[src/rtl/aes_round_tail.sv]
// aes_round_tail: ShiftRows -> MixColumns (bypassed on the final round) ->
// AddRoundKey, as a two-stage valid/ready pipeline sitting behind SubBytes.
// Byte 0 of the state is [127:120]; bytes are column-major (4 bytes per column).
module aes_round_tail #(
  parameter int TAG_W = 4
) (
  input  logic             clk,
  input  logic             rst_n,
  input  logic             in_valid,
  output logic             in_ready,
  input  logic [127:0]     in_state,
  input  logic [127:0]     in_key,
  input  logic             in_last,
  input  logic [TAG_W-1:0] in_tag,
  output logic             out_valid,
  input  logic             out_ready,
  output logic [127:0]     out_state,
  output logic [TAG_W-1:0] out_tag
);

  function automatic logic [7:0] xtime(input logic [7:0] b);
    return {b[6:0], 1'b0} ^ (b[7] ? 8'h1b : 8'h00);
  endfunction

  // Row r of the state rotates left by r columns.
  function automatic logic [127:0] shift_rows(input logic [127:0] s);
    logic [127:0] r;
    r = '0;
    for (int c = 0; c < 4; c++) begin
      for (int rw = 0; rw < 4; rw++) begin
        r[127-8*(rw+4*c) -: 8] = s[127-8*(rw+4*((c+rw)%4)) -: 8];
      end
    end
    return r;
  endfunction

  // One column times the circulant {02,03,01,01}; 03*x is folded as xtime(x)^x.
  function automatic logic [31:0] mix_column(input logic [31:0] col);
    logic [7:0] a0, a1, a2, a3;
    a0 = col[31:24];
    a1 = col[23:16];
    a2 = col[15:8];
    a3 = col[7:0];
    return {xtime(a0) ^ xtime(a1) ^ a1 ^ a2 ^ a3,
            a0 ^ xtime(a1) ^ xtime(a2) ^ a2 ^ a3,
            a0 ^ a1 ^ xtime(a2) ^ xtime(a3) ^ a3,
            xtime(a0) ^ a0 ^ a1 ^ a2 ^ xtime(a3)};
  endfunction

  function automatic logic [127:0] mix_columns(input logic [127:0] s);
    logic [127:0] r;
    r = '0;
    for (int c = 0; c < 4; c++) begin
      r[127-32*c -: 32] = mix_column(s[127-32*c -: 32]);
    end
    return r;
  endfunction

  logic             s1_valid_q, s1_valid_d;
  logic [127:0]     s1_sel_q,   s1_sel_d;
  logic [127:0]     s1_key_q,   s1_key_d;
  logic [TAG_W-1:0] s1_tag_q,   s1_tag_d;
  logic             s2_valid_q, s2_valid_d;
  logic [127:0]     s2_state_q, s2_state_d;
  logic [TAG_W-1:0] s2_tag_q,   s2_tag_d;

  logic             s1_adv, s2_adv;
  logic [127:0]     sr_w, mc_w;

  assign sr_w = shift_rows(in_state);
  assign mc_w = mix_columns(sr_w);

  // Ready chain and next-state for both stages; a stage advances when it is
  // empty or its contents are leaving this cycle.
  always_comb begin
    s2_adv     = !s2_valid_q || out_ready;
    s1_adv     = !s1_valid_q || s2_adv;
    in_ready   = s1_adv;

    s1_valid_d = s1_valid_q;
    s1_sel_d   = s1_sel_q;
    s1_key_d   = s1_key_q;
    s1_tag_d   = s1_tag_q;
    s2_valid_d = s2_valid_q;
    s2_state_d = s2_state_q;
    s2_tag_d   = s2_tag_q;

    if (s1_adv) begin
      s1_valid_d = in_valid;
      if (in_valid) begin
        s1_sel_d = in_last ? sr_w : mc_w;
        s1_key_d = in_key;
        s1_tag_d = in_tag;
      end
    end

    if (s2_adv) begin
      s2_valid_d = s1_valid_q;
      if (s1_valid_q) begin
        s2_state_d = s1_sel_q ^ s1_key_q;
        s2_tag_d   = s1_tag_q;
      end
    end
  end

  // Pipeline registers; reset discards anything in flight.
  always_ff @(posedge clk or negedge rst_n) begin
    if (!rst_n) begin
      s1_valid_q <= 1'b0;
      s1_sel_q   <= '0;
      s1_key_q   <= '0;
      s1_tag_q   <= '0;
      s2_valid_q <= 1'b0;
      s2_state_q <= '0;
      s2_tag_q   <= '0;
    end else begin
      s1_valid_q <= s1_valid_d;
      s1_sel_q   <= s1_sel_d;
      s1_key_q   <= s1_key_d;
      s1_tag_q   <= s1_tag_d;
      s2_valid_q <= s2_valid_d;
      s2_state_q <= s2_state_d;
      s2_tag_q   <= s2_tag_d;
    end
  end

  assign out_valid = s2_valid_q;
  assign out_state = s2_state_q;
  assign out_tag   = s2_tag_q;

endmodule

[config.mk]
export PLATFORM = asap7
export DESIGN_NAME = aes_round_tail
export DESIGN_NICKNAME = d
export VERILOG_FILES = /design/src/rtl/aes_round_tail.sv
export SDC_FILE = /design/constraint.sdc
export NUM_CORES = 1
export LEC_CHECK = 0
export BUFFER_PORTS_ARGS = -buffer_cell BUFx2_ASAP7_75t_R
export CORE_UTILIZATION = 40
export CORNER = TC
export DETAILED_ROUTE_END_ITERATION = 10
export PLACE_DENSITY = 0.7
export SYNTH_ARGS = -nofsm -noshare
export SYNTH_HDL_FRONTEND = slang
export SYNTH_SLANG_ARGS = --single-unit
[constraint.sdc]
# times in ps, capacitances in fF
create_clock -name clk -period 290 [get_ports clk]
set_input_delay 29 -clock clk [delete_from_list [all_inputs] [get_ports clk]]
set_output_delay 29 -clock clk [all_outputs]
set_load 10 [all_outputs]
[asap7_excerpts/config.mk]
# Some lines of asap7/config.mk
# A value set with ?= is a default, which the design's own settings replace.
export DONT_USE_CELLS          = *x1p*_ASAP7* *xp*_ASAP7*
export DONT_USE_CELLS          += SDF* ICG*
export MIN_ROUTING_LAYER       ?= M2
export MIN_CLK_ROUTING_LAYER   ?= M4
export MAX_ROUTING_LAYER       ?= M7
[asap7_excerpts/tech.lef]
# Some lines of asap7/lef/asap7_tech_1x_201209.lef
LAYER M2
  TYPE ROUTING ;
  DIRECTION HORIZONTAL ;
  WIDTH 0.018 ;
  PITCH 0.045 0.036 ;
END M2
LAYER M3
  TYPE ROUTING ;
  DIRECTION VERTICAL ;
  PITCH 0.036 ;
  WIDTH 0.018 ;
END M3
LAYER M4
  TYPE ROUTING ;
  DIRECTION HORIZONTAL ;
  PITCH 0.048 ;
  WIDTH 0.024 ;
END M4
LAYER M5
  TYPE ROUTING ;
  DIRECTION VERTICAL ;
  PITCH 0.048 ;
  WIDTH 0.024 ;
END M5
LAYER M6
  TYPE ROUTING ;
  DIRECTION HORIZONTAL ;
  PITCH 0.064 ;
  WIDTH 0.032 ;
END M6
LAYER M7
  TYPE ROUTING ;
  DIRECTION VERTICAL ;
  PITCH 0.064 ;
  WIDTH 0.032 ;
  TYPE ROUTING ;
  DIRECTION VERTICAL ;
END M7
# Some lines of asap7/lef/asap7sc7p5t_28_R_1x_220121a.lef
SITE asap7sc7p5t
  CLASS CORE ;
  SIZE 0.054 BY 0.270 ;
END asap7sc7p5t
[asap7_excerpts/setRC.tcl]
# Some lines of asap7/setRC.tcl
# Resistance in kohm and capacitance in fF, per um of wire. Final timing uses extracted values instead.
set_layer_rc -layer M2 -resistance 4.62311E-02 -capacitance 1.84542E-01
set_layer_rc -layer M3 -resistance 3.63251E-02 -capacitance 1.53955E-01
set_layer_rc -layer M4 -resistance 2.03083E-02 -capacitance 1.89434E-01
set_layer_rc -layer M5 -resistance 1.93005E-02 -capacitance 1.71593E-01
set_layer_rc -layer M6 -resistance 1.18619E-02 -capacitance 1.76146E-01
set_layer_rc -layer M7 -resistance 1.25311E-02 -capacitance 1.47030E-01
set_wire_rc -signal -resistance 3.23151E-02 -capacitance 1.73323E-01
set_wire_rc -clock -resistance 5.13971E-02 -capacitance 1.44549E-01
[asap7_excerpts/cells.lib]
/* Parts of the Liberty data used for synthesis and timing (excerpt, values as in the source). It
   holds, for a selection of cell families, the type with the most total area after synthesis of the
   first run. Some cells of the worst setup path after layout of the first run are included. Delay
   tables are given for some arcs of that path, cut to the rows and columns near its slews and
   loads. Where several tables fit an arc's edges, the slowest sets its delay; tables that set no
   delay on this path are left out. Units and nominal conditions, the same in each file, are given
   once. Everything else is left out. */
/* asap7/lib/NLDM/asap7sc7p5t_AO_RVT_TT_nldm_211120.lib.gz */
library (asap7sc7p5t_AO_RVT_TT_nldm_211120) {
  delay_model : table_lookup;
  capacitive_load_unit (1,ff);
  leakage_power_unit : "1pW";
  time_unit : "1ps";
  voltage_unit : "1V";
  nom_temperature : 25;
  nom_voltage : 0.7;
  operating_conditions (PVT_0P7V_25C) {
    process : 1;
    temperature : 25;
    voltage : 0.7;
  }
  lu_table_template (delay_template_7x7_x1) {
    variable_1 : input_net_transition;
    variable_2 : total_output_net_capacitance;
  }
  cell (AO21x1_ASAP7_75t_R) {
    area : 0.08748;
    leakage_power () {
      value : 121.333;
    }
    pin (Y) {
      direction : output;
      function : "(A1 * A2) + (B)";
      timing () {
        related_pin : "B";
        timing_sense : positive_unate;
        timing_type : combinational;
        when : "(!A1 * A2)";
        cell_fall (delay_template_7x7_x1) {
          index_1 ("10, 20, 40");
          index_2 ("0.72, 1.44");
          values ( \
            "22.0584, 25.1099", \
            "24.6174, 27.6486", \
            "28.9417, 32.0751" \
          );
        }
      }
    }
    pin (A1) {
      direction : input;
      capacitance : 0.556025;
    }
    pin (A2) {
      direction : input;
      capacitance : 0.57002;
    }
    pin (B) {
      direction : input;
      capacitance : 0.570737;
    }
  }
  cell (AOI21x1_ASAP7_75t_R) {
    area : 0.11664;
    pin (Y) {
      direction : output;
      function : "(!A1 * !B) + (!A2 * !B)";
      timing () {
        related_pin : "B";
        timing_sense : negative_unate;
        timing_type : combinational;
        when : "(A1 * !A2)";
        cell_rise (delay_template_7x7_x1) {
          index_1 ("5, 10, 20");
          index_2 ("0.72, 1.44, 2.88");
          values ( \
            "10.2761, 13.1697, 18.8431", \
            "11.7541, 14.7002, 20.4118", \
            "14.8806, 17.9231, 23.5692" \
          );
        }
      }
    }
    pin (A1) {
      direction : input;
      capacitance : 1.11252;
    }
    pin (A2) {
      direction : input;
      capacitance : 0.963289;
    }
    pin (B) {
      direction : input;
      capacitance : 1.13437;
    }
  }
}
/* asap7/lib/NLDM/asap7sc7p5t_INVBUF_RVT_TT_nldm_220122.lib.gz */
library (asap7sc7p5t_INVBUF_RVT_TT_nldm_211120) {
  lu_table_template (delay_template_7x7_x1) {
    variable_1 : input_net_transition;
    variable_2 : total_output_net_capacitance;
  }
  cell (BUFx12f_ASAP7_75t_R) {
    area : 0.26244;
    pin (Y) {
      direction : output;
      function : "A";
      timing () {
        related_pin : "A";
        timing_sense : positive_unate;
        timing_type : combinational;
        cell_fall (delay_template_7x7_x1) {
          index_1 ("10, 20");
          index_2 ("23.04, 46.08, 92.16");
          values ( \
            "24.4453, 31.4325, 44.7167", \
            "27.9103, 34.9016, 48.1752" \
          );
        }
      }
    }
    pin (A) {
      direction : input;
      capacitance : 2.34288;
    }
  }
  cell (BUFx6f_ASAP7_75t_R) {
    area : 0.1458;
    pin (Y) {
      direction : output;
      function : "A";
      timing () {
        related_pin : "A";
        timing_sense : positive_unate;
        timing_type : combinational;
        cell_fall (delay_template_7x7_x1) {
          index_1 ("20, 40");
          index_2 ("2.88, 5.76, 11.52");
          values ( \
            "21.2604, 23.4789, 27.2467", \
            "27.2737, 29.6023, 33.501" \
          );
        }
      }
    }
    pin (A) {
      direction : input;
      capacitance : 1.20287;
    }
  }
}
/* asap7/lib/NLDM/asap7sc7p5t_OA_RVT_TT_nldm_211120.lib.gz */
library (asap7sc7p5t_OA_RVT_TT_nldm_211120) {
  lu_table_template (delay_template_7x7_x1) {
    variable_1 : input_net_transition;
    variable_2 : total_output_net_capacitance;
  }
  cell (OA31x2_ASAP7_75t_R) {
    area : 0.2187;
    pin (Y) {
      direction : output;
      function : "(A1 * B1) + (A2 * B1) + (A3 * B1)";
      timing () {
        related_pin : "A2";
        timing_sense : positive_unate;
        timing_type : combinational;
        cell_fall (delay_template_7x7_x1) {
          index_1 ("5, 10");
          index_2 ("2.88, 5.76");
          values ( \
            "27.4228, 33.2223", \
            "28.68, 34.4989" \
          );
        }
      }
    }
    pin (A1) {
      direction : input;
      capacitance : 0.881756;
    }
    pin (A2) {
      direction : input;
      capacitance : 0.886317;
    }
    pin (A3) {
      direction : input;
      capacitance : 1.06364;
    }
    pin (B1) {
      direction : input;
      capacitance : 0.5018;
    }
  }
}
/* asap7/lib/NLDM/asap7sc7p5t_SEQ_RVT_TT_nldm_220123.lib */
library (asap7sc7p5t_SEQ_RVT_TT_nldm_220123) {
  lu_table_template (delay_template_7x7) {
    variable_1 : input_net_transition;
    variable_2 : total_output_net_capacitance;
  }
  cell (DFFASRHQNx1_ASAP7_75t_R) {
    area : 0.37908;
    leakage_power () {
      value : 288.555;
    }
    pin (QN) {
      direction : output;
      function : "IQN";
      timing () {
        related_pin : "CLK";
        timing_sense : non_unate;
        timing_type : rising_edge;
        cell_fall (delay_template_7x7) {
          index_1 ("10, 20");
          index_2 ("1.44, 2.88");
          values ( \
            "59.8579, 68.9454", \
            "63.2169, 72.3062" \
          );
        }
      }
    }
    pin (CLK) {
      direction : input;
      capacitance : 0.462899;
    }
    pin (D) {
      direction : input;
      capacitance : 0.561679;
    }
    pin (RESETN) {
      direction : input;
      capacitance : 0.73979;
    }
    pin (SETN) {
      direction : input;
      capacitance : 1.07945;
    }
    ff (IQN,IQNN) {
      clear : "!SETN";
      clocked_on : "CLK";
      next_state : "!D";
      preset : "!RESETN";
    }
  }
}
/* asap7/lib/NLDM/asap7sc7p5t_SIMPLE_RVT_TT_nldm_211120.lib.gz */
library (asap7sc7p5t_SIMPLE_RVT_TT_nldm_211120) {
  lu_table_template (delay_template_7x7_x1) {
    variable_1 : input_net_transition;
    variable_2 : total_output_net_capacitance;
  }
  cell (AND3x1_ASAP7_75t_R) {
    area : 0.08748;
    pin (Y) {
      direction : output;
      function : "(A * B * C)";
      timing () {
        related_pin : "C";
        timing_sense : positive_unate;
        timing_type : combinational;
        cell_fall (delay_template_7x7_x1) {
          index_1 ("20, 40, 80");
          index_2 ("0.72, 1.44, 2.88");
          values ( \
            "20.4921, 23.1757, 28.1149", \
            "25.9776, 28.7748, 33.8401", \
            "33.5416, 36.483, 41.5734" \
          );
        }
      }
    }
    pin (A) {
      direction : input;
      capacitance : 0.589755;
    }
    pin (B) {
      direction : input;
      capacitance : 0.553015;
    }
    pin (C) {
      direction : input;
      capacitance : 0.55229;
    }
  }
  cell (XNOR2x2_ASAP7_75t_R) {
    area : 0.16038;
    leakage_power () {
      value : 236.537;
    }
    pin (Y) {
      direction : output;
      function : "(A * B) + (!A * !B)";
    }
    pin (A) {
      direction : input;
      capacitance : 0.972655;
    }
    pin (B) {
      direction : input;
      capacitance : 0.940348;
    }
  }
}
== Word level (Yosys, flattened, before mapping) ==
Cells that the tools add are included.

* Word-level logic and storage cells: 111
* Register bits: 394
* Bits of input ports: 265

* Bitwise operators: 81
* Reduce and logical (&&, ||, !) cells: 6
* Multiplexer cells: 17

{| class="wikitable"
|+ Operators by type and width
! operator !! number
|-
| XOR 8 bit || 64
|-
| two-way mux 128 bit || 1
|-
| XOR 128 bit || 1
|-
| XOR 8 x 5 -> 8 bit || 16
|-
| two-way mux 5 bit || 16
|-
| AND reduction 2 bit || 2
|-
| zero test 1 bit || 2
|-
| logical OR 1 bit || 2
|}

== Logic depth before layout (Yosys ltp) ==
Gate-level depths: netlist of the first run.

* Depth in word-level cells: 7
* Mapped depth: 8

== Worst setup path before layout of the first run ==
OpenSTA, ideal clock, no wires.

* Path kind: flip-flop to flip-flop
* Start: register s2_valid_q, in the netlist out_valid
* End: register s1_sel_q[6]
* Cell stages (with the launch flop): 8
* Setup time: 22.4 ps
* Path slack: 32.1 ps
* Arrival time: 235.4 ps
* Path buffers: 3
* Cell sequence: DFFASRHQNx1 > OR3x1 > BUFx6f > NAND2x2 > NOR2x2 > BUFx6f > BUFx12f > AOI21x1

* Cells in the longest elaborated chain, start to end: 4

{| class="wikitable"
|+ Ends and longest elaborated chain
! element !! line !! RTL
|-
| start: declaration || 63 || <nowiki>logic s2_valid_q, s2_valid_d;</nowiki>
|-
| start signal: assignment || 121 || <nowiki>s2_valid_q <= s2_valid_d;</nowiki>
|-
| zero test 1 bit || 76 || <nowiki>s2_adv = !s2_valid_q || out_ready;</nowiki>
|-
| logical OR 1 bit || 76 ||
|-
| logical OR 1 bit || 77 || <nowiki>s1_adv = !s1_valid_q || s2_adv;</nowiki>
|-
| named net in_ready || 10 || <nowiki>output logic in_ready,</nowiki>
|-
| AND reduction 2 bit (no line) || - ||
|-
| end signal: assignment || 118 || <nowiki>s1_sel_q <= s1_sel_d;</nowiki>
|-
| end: declaration || 60 || <nowiki>logic [127:0] s1_sel_q, s1_sel_d;</nowiki>
|}

The timed path passes the listed nets, and every way through them passes these cells.
A chain may end at the register's enable or synchronous reset.

== Worst setup path after layout of the first run ==
* Start: register s1_valid_q
* End: register s1_sel_q[61]

* Cells in the longest elaborated chain, start to end: 3

{| class="wikitable"
|+ Ends and longest elaborated chain
! element !! line !! RTL
|-
| start: declaration || 59 || <nowiki>logic s1_valid_q, s1_valid_d;</nowiki>
|-
| start signal: assignment || 117 || <nowiki>s1_valid_q <= s1_valid_d;</nowiki>
|-
| zero test 1 bit || 77 ||
|-
| logical OR 1 bit || 77 ||
|-
| AND reduction 2 bit (no line) || - ||
|}

No other way between the ends.

== Use of the excerpt's cells after synthesis of the first run ==
{| class="wikitable"
|+ Instances and area
! cell type !! number !! total area (um^2)
|-
| DFFASRHQNx1 || 394 || 149.358
|-
| XNOR2x2 || 413 || 66.237
|-
| AO21x1 || 260 || 22.745
|-
| AOI21x1 || 128 || 14.930
|-
| AND3x1 || 128 || 11.197
|-
| BUFx12f || 13 || 3.412
|-
| BUFx6f || 15 || 2.187
|-
| OA31x2 || 1 || 0.219
|-
| other types (13) || 916 || 80.248
|-
| all cells || 2268 || 350.532
|}

== Worst setup path after layout of the first run, arc by arc ==
With extracted wires. A load is pins plus wire; the timer also models wire resistance, so a delay can differ from the table's value at that load.

* Path kind: flip-flop to flip-flop
* Launch clock arrival: 95.8 ps

{| class="wikitable"
|+ Arcs
! cell type !! timing arc !! edges !! wire delay to the input (ps) !! input slew (ps) !! fanout !! output load (fF) !! arc delay (ps)
|-
| DFFASRHQNx1 || CLK to QN || rise to fall || 0.0 || 16.8 || 4 || 2.65 || 69.7
|-
| BUFx3 || A to Y || fall to fall || 0.2 || 36.9 || 1 || 0.98 || 26.5
|-
| OA31x2 || A2 to Y || fall to fall || 0.1 || 8.0 || 3 || 3.31 || 29.0
|-
| BUFx6f || A to Y || fall to fall || 0.2 || 20.2 || 5 || 9.74 || 25.0
|-
| BUFx12f || A to Y || fall to fall || 1.8 || 18.6 || 29 || 29.25 || 23.4
|-
| AND3x1 || C to Y || fall to fall || 18.9 || 62.9 || 1 || 0.91 || 31.0
|-
| AO21x1 || B to Y || fall to fall || 0.1 || 12.8 || 1 || 1.29 || 25.1
|-
| AOI21x1 || B to Y || fall to rise || 0.1 || 15.4 || 1 || 0.73 || 13.5
|}

* Arrival time: 360.3 ps
* Required time: 363.2 ps
* Path slack: 2.8 ps

==> results.sh, run 1 <==
export IMPL_clockBufferDepth=3
export IMPL_maxCapViolCount=0
export IMPL_synth_area_top_cells="DFFASRHQNx1 43%, XNOR2x2 19%, XOR2x2 6.8%, AO21x1 6.5%, AOI21x1 4.3%"
export IMPL_synth_top_cell_area_share=0.426
export IMPL_grt_overflow_total=0
export IMPL_crit_path_max_fanout=29
export IMPL_fp_dieW_um=31.6
export IMPL_grt_use_m3=0.222
export IMPL_viasPerCell=6.61
export IMPL_cts_sinks=394
export IMPL_vias=26640
export IMPL_nNetsFinal=4005
export IMPL_stdcell_count=4031
export IMPL_synthArstFlopShare=1.00
export IMPL_h_tree_depth=1
export IMPL_area_delta_synth_final_pct=32.8
export IMPL_hold_viol=0
export IMPL_ys_ff_latch=394
export IMPL_finalSetupViolCount=0
export IMPL_worstPathArrival_ps=360
export IMPL_min_period_ps=287
export IMPL_crit_slowest_cell="DFFASRHQNx1"
export IMPL_cts_buffers=25
export IMPL_avgSynthCellArea_um2=0.155
export IMPL_dpl_instance_area_um2=400
export IMPL_peakVddDrop_mv=4.88
export IMPL_slew_headroom=0.318
export IMPL_end_kind="register"
export IMPL_grt_max_degree=73
export IMPL_status="finished clean"
export IMPL_root_buffer="BUFx8"
export IMPL_routabilityCongestion=0.576
export IMPL_total_leakage_power_nw=324
export IMPL_antenna_cells=0
export IMPL_worstMarginPinSlew_ps=218
export IMPL_layout_setup_ws_ps=2.85
export IMPL_synth_distinct_cells=21
export IMPL_grtUsageTotal=0.106
export IMPL_clkLatencyLatePin_ps=102
export IMPL_yosysSeqAreaShare=0.426
export IMPL_powerDensity_mw_per_mm2=14200
export IMPL_totalWireLength_um=9040
export IMPL_ff_latch_area_um2=149
export IMPL_initial_core_util=0.403
export IMPL_die_h_um=31.6
export IMPL_io_pins=399
export IMPL_rsz0062_at_grt="true"
export IMPL_die_area_um2=999
export IMPL_drv_slew=0
export IMPL_clkSlewWorstSetupHoldPaths_ps=19
export IMPL_yosysTopAreaCell="DFFASRHQNx1"
export IMPL_synthTopCellsByCount="413 x XNOR2x2, 394 x DFFASRHQNx1, 262 x INVx1"
export IMPL_critPathKind="reg -> reg"
export IMPL_fp_row_count=109
export IMPL_post_synth_top_count_cell="XNOR2x2"
export IMPL_first_pass_iters=4
export IMPL_cts_tree="built"
export IMPL_drive_gt1_frac=0.512
export IMPL_drc=0
export IMPL_slowest_delay_ps=70
export IMPL_fin_skew_ps=11.1
export IMPL_grt_pass1_vias=24878
export IMPL_crit_chain="BUFx3 > OA31x2 > BUFx6f > BUFx12f > AND3x1 > AO21x1 > AOI21x1"
export IMPL_multi_input_area_um2=177
export IMPL_final_util=0.535
export IMPL_syn_cell_area_um2=351
export IMPL_crit_required_ps=363
export IMPL_grt_busiest_layer="M2"
export IMPL_grt_pass1_wl_um=13500
export IMPL_placed_cells=3260
export IMPL_worst_setup_path_start_kind="register"
export IMPL_fmax_ghz=3.48
export IMPL_synth_ff_type="DFFASRHQNx1"
export IMPL_fin_area_um2=465
export IMPL_wl_per_cell_um=2.24
export IMPL_grt_use_m2=0.242
export IMPL_ant_nets=0
export IMPL_ys_warnings_count=1
export IMPL_syn_instance_count=2268
export IMPL_core_um2=869
export IMPL_port_buffers=398
export IMPL_drtIter0Drc=489
export IMPL_grt_use_m4=0.0238
export IMPL_pre_cts_ws_ps=2.18
export IMPL_hold_path_class="in -> reg"
export IMPL_timing_final_crit_share=0.990
export IMPL_nFillCells=3958
export IMPL_post_dp_hpwl_um=6070
-- kinds of logic (layout without fill, tap and decap cells) --
family / Yosys count / in the layout / synth area share
AND/OR/NAND/NOR: 398 / 398 / 0.0997
flip-flops: 394 / 394 / 0.426
buffers and inverters: 391 / 1488 / 0.0701
AO/OA/AOI/OAI: 522 / 522 / 0.147
XOR/XNOR: 562 / 562 / 0.257
other: 1 / 394 / 0.000125
-- worst max-delay path, delay by kind of cell, from the launching register on --
kind,cells,cell delay [ps]
buffers and inverters,3,75
flip-flops,1,70
AO/OA/AOI/OAI,3,68
AND/OR/NAND/NOR,1,31
-- what timing repair did --
action | in CTS | in global routing
setup endpoints to repair | 14 | 125
hold buffers | 663 | 49
hold endpoints to repair | 445 | 49
pin swaps | 3 | 6
gates cloned | 1 | 4
setup buffers | 5 | 4
-- flip-flops by register name, summed over array words and instances, names as in the netlist --
signal / count
s1_sel_q: 128
out_state: 128
s1_valid_q: 1
out_tag: 4
s1_tag_q: 4
out_valid: 1
s1_key_q: 128
-- stage by stage --
step	TNS [ps]	hold slack (ps)	power, mW
CTS	-3.66	-9.22	6.58
global placement	0	42.2	5.13
global route	-49.3	-0.00368	6.79
detailed placement	0	42.1	5.15
floorplan	0	7.84	4.62
finish	0	1.78	6.61
-- worst paths after layout --
kind                       cells after the start                        end  slack (ps)                    start
setup / recovery                               7   s1_sel_q[61]$_DFFE_PN0P_           3   s1_valid_q$_DFFE_PN0P_
hold / removal                                 5    s1_key_q[8]$_DFFE_PN0P_           2                in_key[8]
setup reg to reg                               7   s1_sel_q[61]$_DFFE_PN0P_           3   s1_valid_q$_DFFE_PN0P_
hold reg to reg                                2     out_tag[0]$_DFFE_PN0P_          66  s1_tag_q[0]$_DFFE_PN0P_
max in group asynchronous                      6  out_state[57]$_DFFE_PN0P_         196                    rst_n
min in group asynchronous                      5   s1_sel_q[49]$_DFFE_PN0P_          13                    rst_n
-- power breakdown --
part / switching, mW / total, mW / leakage, nW / internal [mW]
Clock: 0.633 / 1.25 / 14.5 / 0.620
Combinational: 1.66 / 3.16 / 237 / 1.49
Sequential: 0.235 / 2.20 / 72.3 / 1.96
-- cells in the final DEF (no fill, tap or decap) --
master,count
CKINVDCx10,1
BUFx10,7
XOR2x2,149
AOI21x1,128
BUFx8,6
CKINVDCx5p33,2
BUFx4f,7
BUFx12f,9
OA31x2,1
BUFx2,1107
OAI21x1,1
BUFx3,26
NOR2x1,133
OA21x2,132
INVx6,1
XNOR2x2,413
BUFx16f,23
CKINVDCx6p67,1
AO21x1,260
DFFASRHQNx1,394
INVx3,7
TIEHIx1,394
INVx5,2
BUFx24,3
NOR2x2,2
OR3x1,129
NAND2x2,1
INVx1,262
INVx4,2
AND3x1,128
BUFx6f,22
NAND2x1,5
-- cell type report --
type,instances,share of cell area
clock inverters,16,0.00504
well taps,273,0.0171
clock buffers,29,0.0174
tie cells,394,0.0370
multi-input cells,1482,0.379
repair buffers,1181,0.199
inverters,262,0.0246
flip-flops and latches,394,0.321
-- layer usage --
metal  wire length (µm)  vias up
M1                    -     9758
M3                 4480     1896
M2                 3200    14668
M4                  991      316
M5                  368        2
M7                    0        -
M6                    0        0
(Power assumes the default switching activity.)
==> run 2, diff against run 1 <==
--- a/config.mk
+++ b/config.mk
@@ -8,8 +8,9 @@
 export BUFFER_PORTS_ARGS = -buffer_cell BUFx2_ASAP7_75t_R
 export CORE_UTILIZATION = 40
 export CORNER = TC
+export CTS_BUF_LIST = BUFx4_ASAP7_75t_R
 export DETAILED_ROUTE_END_ITERATION = 10
-export PLACE_DENSITY = 0.7
+export PLACE_DENSITY = 0.72
 export SYNTH_ARGS = -nofsm -noshare
 export SYNTH_HDL_FRONTEND = slang
 export SYNTH_SLANG_ARGS = --single-unit
==> constraint.sdc (replaced) <==
# times in ps, capacitances in fF
create_clock -name clk -period 255 [get_ports clk]
set_input_delay 25.5 -clock clk [delete_from_list [all_inputs] [get_ports clk]]
set_output_delay 25.5 -clock clk [all_outputs]
set_load 10 [all_outputs]
==> results.sh, run 2 (synthesized netlist as in run 1, its figures left out) <==
export IMPL_worstHoldEndpoint="s1_sel_q[95]$_DFFE_PN0P_"
export IMPL_area_delta_synth_final_pct=46.3
export IMPL_reg2reg_from="out_valid$_DFFE_PN0P_"
export IMPL_dpl_instance_area_um2=403
export IMPL_peakVddDrop_mv=4.42
export IMPL_drive_gt1_frac=0.578
export IMPL_crit_required_ps=341
export IMPL_p_comb_frac=0.499
export IMPL_cts_buffers=74
export IMPL_r2r_end="s1_sel_q[101]$_DFFE_PN0P_"
export IMPL_layout_common_cells="1358 x BUFx2, 413 x XNOR2x2, 394 x DFFASRHQNx1, 394 x TIEHIx1, 260 x AO21x1"
export IMPL_rr_worst_depth=9
export IMPL_die_area_um2=999
export IMPL_slowest_delay_ps=63
export IMPL_totalWireLength_um=11000
export IMPL_viasPerCell=6.69
export IMPL_clockBufferDepth=3
export IMPL_root_buffer="BUFx4"
export IMPL_ff_latch_area_um2=149
export IMPL_final_common_cell="BUFx2"
export IMPL_fin_skew_ps=9.79
export IMPL_fmax_ghz=3.44
export IMPL_drtIter0Drc=613
export IMPL_stdcell_count=4559
export IMPL_grt_max_degree=56
export IMPL_nNetsFinal=4497
export IMPL_wl_per_cell_um=2.42
export IMPL_grt_overflow_total=0
export IMPL_ant_nets=0
export IMPL_first_pass_iters=4
export IMPL_hold_viol=0
export IMPL_pre_cts_ws_ps=-6.69
export IMPL_vias=30489
export IMPL_cp_top_family="buffers and inverters"
export IMPL_fin_area_um2=513
export IMPL_wl_m4_um=1420
export IMPL_worst_setup_path_start_kind="register"
export IMPL_p_int_mw=5.02
export IMPL_m3_length_um=5610
export IMPL_h_tree_depth=3
export IMPL_switching_share=0.379
export IMPL_hold_start="in_state[95]"
export IMPL_cts_sinks=394
export IMPL_rsz0062_at_grt="true"
export IMPL_core_um2=869
export IMPL_hold_path_class="in -> reg"
export IMPL_grtUsageTotal=0.111
export IMPL_layout_setup_ws_ps=-35.5
export IMPL_power_mw=8.09
export IMPL_io_pins=399
export IMPL_drc=0
export IMPL_die_h_um=31.6
export IMPL_fp_dieW_um=31.6
export IMPL_initial_core_util=0.403
export IMPL_status="finished with violations"
export IMPL_crit_chain="BUFx3 > BUFx6f > OA31x2 > BUFx12f > BUFx3 > BUFx6f > AND3x1 > AO21x1 > AOI21x1"
export IMPL_crit_buf_inv=5
export IMPL_end_kind="register"
export IMPL_placed_cells=3298
export IMPL_post_dp_hpwl_um=6330
export IMPL_timing_final_crit_share=1.14
export IMPL_r2r_setup_slack_ps=-35
export IMPL_clkLatencyLatePin_ps=110
export IMPL_crit_path_max_fanout=9
export IMPL_critPathKind="reg -> reg"
export IMPL_min_period_ps=290
export IMPL_worstPathArrival_ps=376
export IMPL_whs_path_depth=6
export IMPL_clock_power_share=0.190
export IMPL_powerDensity_mw_per_mm2=15800
export IMPL_crit_slowest_cell="DFFASRHQNx1"
export IMPL_clkSlewWorstSetupHoldPaths_ps=20
export IMPL_nFillCells=3387
export IMPL_slew_headroom=0.464
export IMPL_drv_slew=0
export IMPL_fp_row_count=109
export IMPL_routabilityCongestion=0.574
export IMPL_wl_m2_um=3450
export IMPL_cts_tree="built"
export IMPL_maxCapViolCount=0
export IMPL_seqPwrFrac=0.311
export IMPL_total_leakage_power_nw=379
export IMPL_multi_input_area_um2=177
export IMPL_p_sw_mw=3.07
export IMPL_grt_pass1_vias=26026
export IMPL_worstMarginPinSlew_ps=171
export IMPL_finalSetupViolCount=395
export IMPL_violations="negative setup slack"
export IMPL_antenna_cells=0
export IMPL_port_buffers=398
export IMPL_grt_pass1_wl_um=14100
==> run 2: cell type report <==
| cell class | instances | share of cell area |
|---|---|---|
| inverter | 262 | 0.0227 |
| tap | 273 | 0.0155 |
| clock inverter | 19 | 0.00225 |
| clock buffer | 111 | 0.0221 |
| multi-input combinational | 1482 | 0.346 |
| timing repair buffer | 1624 | 0.266 |
| tie | 394 | 0.0336 |
| sequential | 394 | 0.291 |
==> run 2: routing by layer <==
metal  part of all wire  up-vias  global-route usage
M7                    0        -                   0
M5                0.048        0              0.0321
M2                 0.31    16588               0.247
M3                 0.51     2655               0.228
M1                    -    10778                   -
M6                    0        0                   0
M4                 0.13      468              0.0359
==> run 2: metrics by stage <==
step / util / hold WS [ps] / setup TNS [ps]
5_1_grt: 0.590 / -2.42 / -12481
3_3_place_gp: 0.464 / 41.8 / -33.3
3_5_place_dp: 0.464 / 42.0 / -152
2_1_floorplan: - / 4.34 / -83.5
4_1_cts: 0.544 / -37.3 / -4893
6_report: 0.590 / 6.98 / -9108
==> run 2: worst max path at each step <==
stage	startpoint	endpoint	slack (ps)	depth (start not counted)
global route	out_valid$_DFFE_PN0P_	s1_sel_q[57]$_DFFE_PN0P_	-43	8
global placement	out_valid$_DFFE_PN0P_	s1_sel_q[52]$_DFFE_PN0P_	-3	6
floorplan	out_valid$_DFFE_PN0P_	s1_sel_q[114]$_DFFE_PN0P_	-1	7
CTS	out_valid$_DFFE_PN0P_	in_ready	-32	3
detailed placement	out_valid$_DFFE_PN0P_	s1_sel_q[1]$_DFFE_PN0P_	-7	6
finish	out_valid$_DFFE_PN0P_	s1_sel_q[101]$_DFFE_PN0P_	-35	9
==> run 2: worst register-to-register path, stage by stage, from the launching register on <==
cell and delay, ps:
DFFASRHQNx1 63, BUFx3 26, BUFx6f 17, OA31x2 35, BUFx12f 28, BUFx3 25
BUFx6f 18, AND3x1 18, AO21x1 24, AOI21x1 13
==> run 2: repair_timing <==
action,CTS,global route
hold buffers,691,381
pin swaps,15,7
gates cloned,9,18
setup buffers,13,20
setup endpoints to repair,165,471
endpoints found under the hold margin,630,140
==> run 2: power by group through the flow <==
stage	Combinational (mW)	Sequential, mW	Clock, mW
floorplan	2.78	2.47	0
global placement	3.32	2.53	0
detailed placement	3.34	2.53	0
CTS	3.69	2.50	1.52
global route	4.15	2.54	1.61
finish	4.04	2.52	1.54
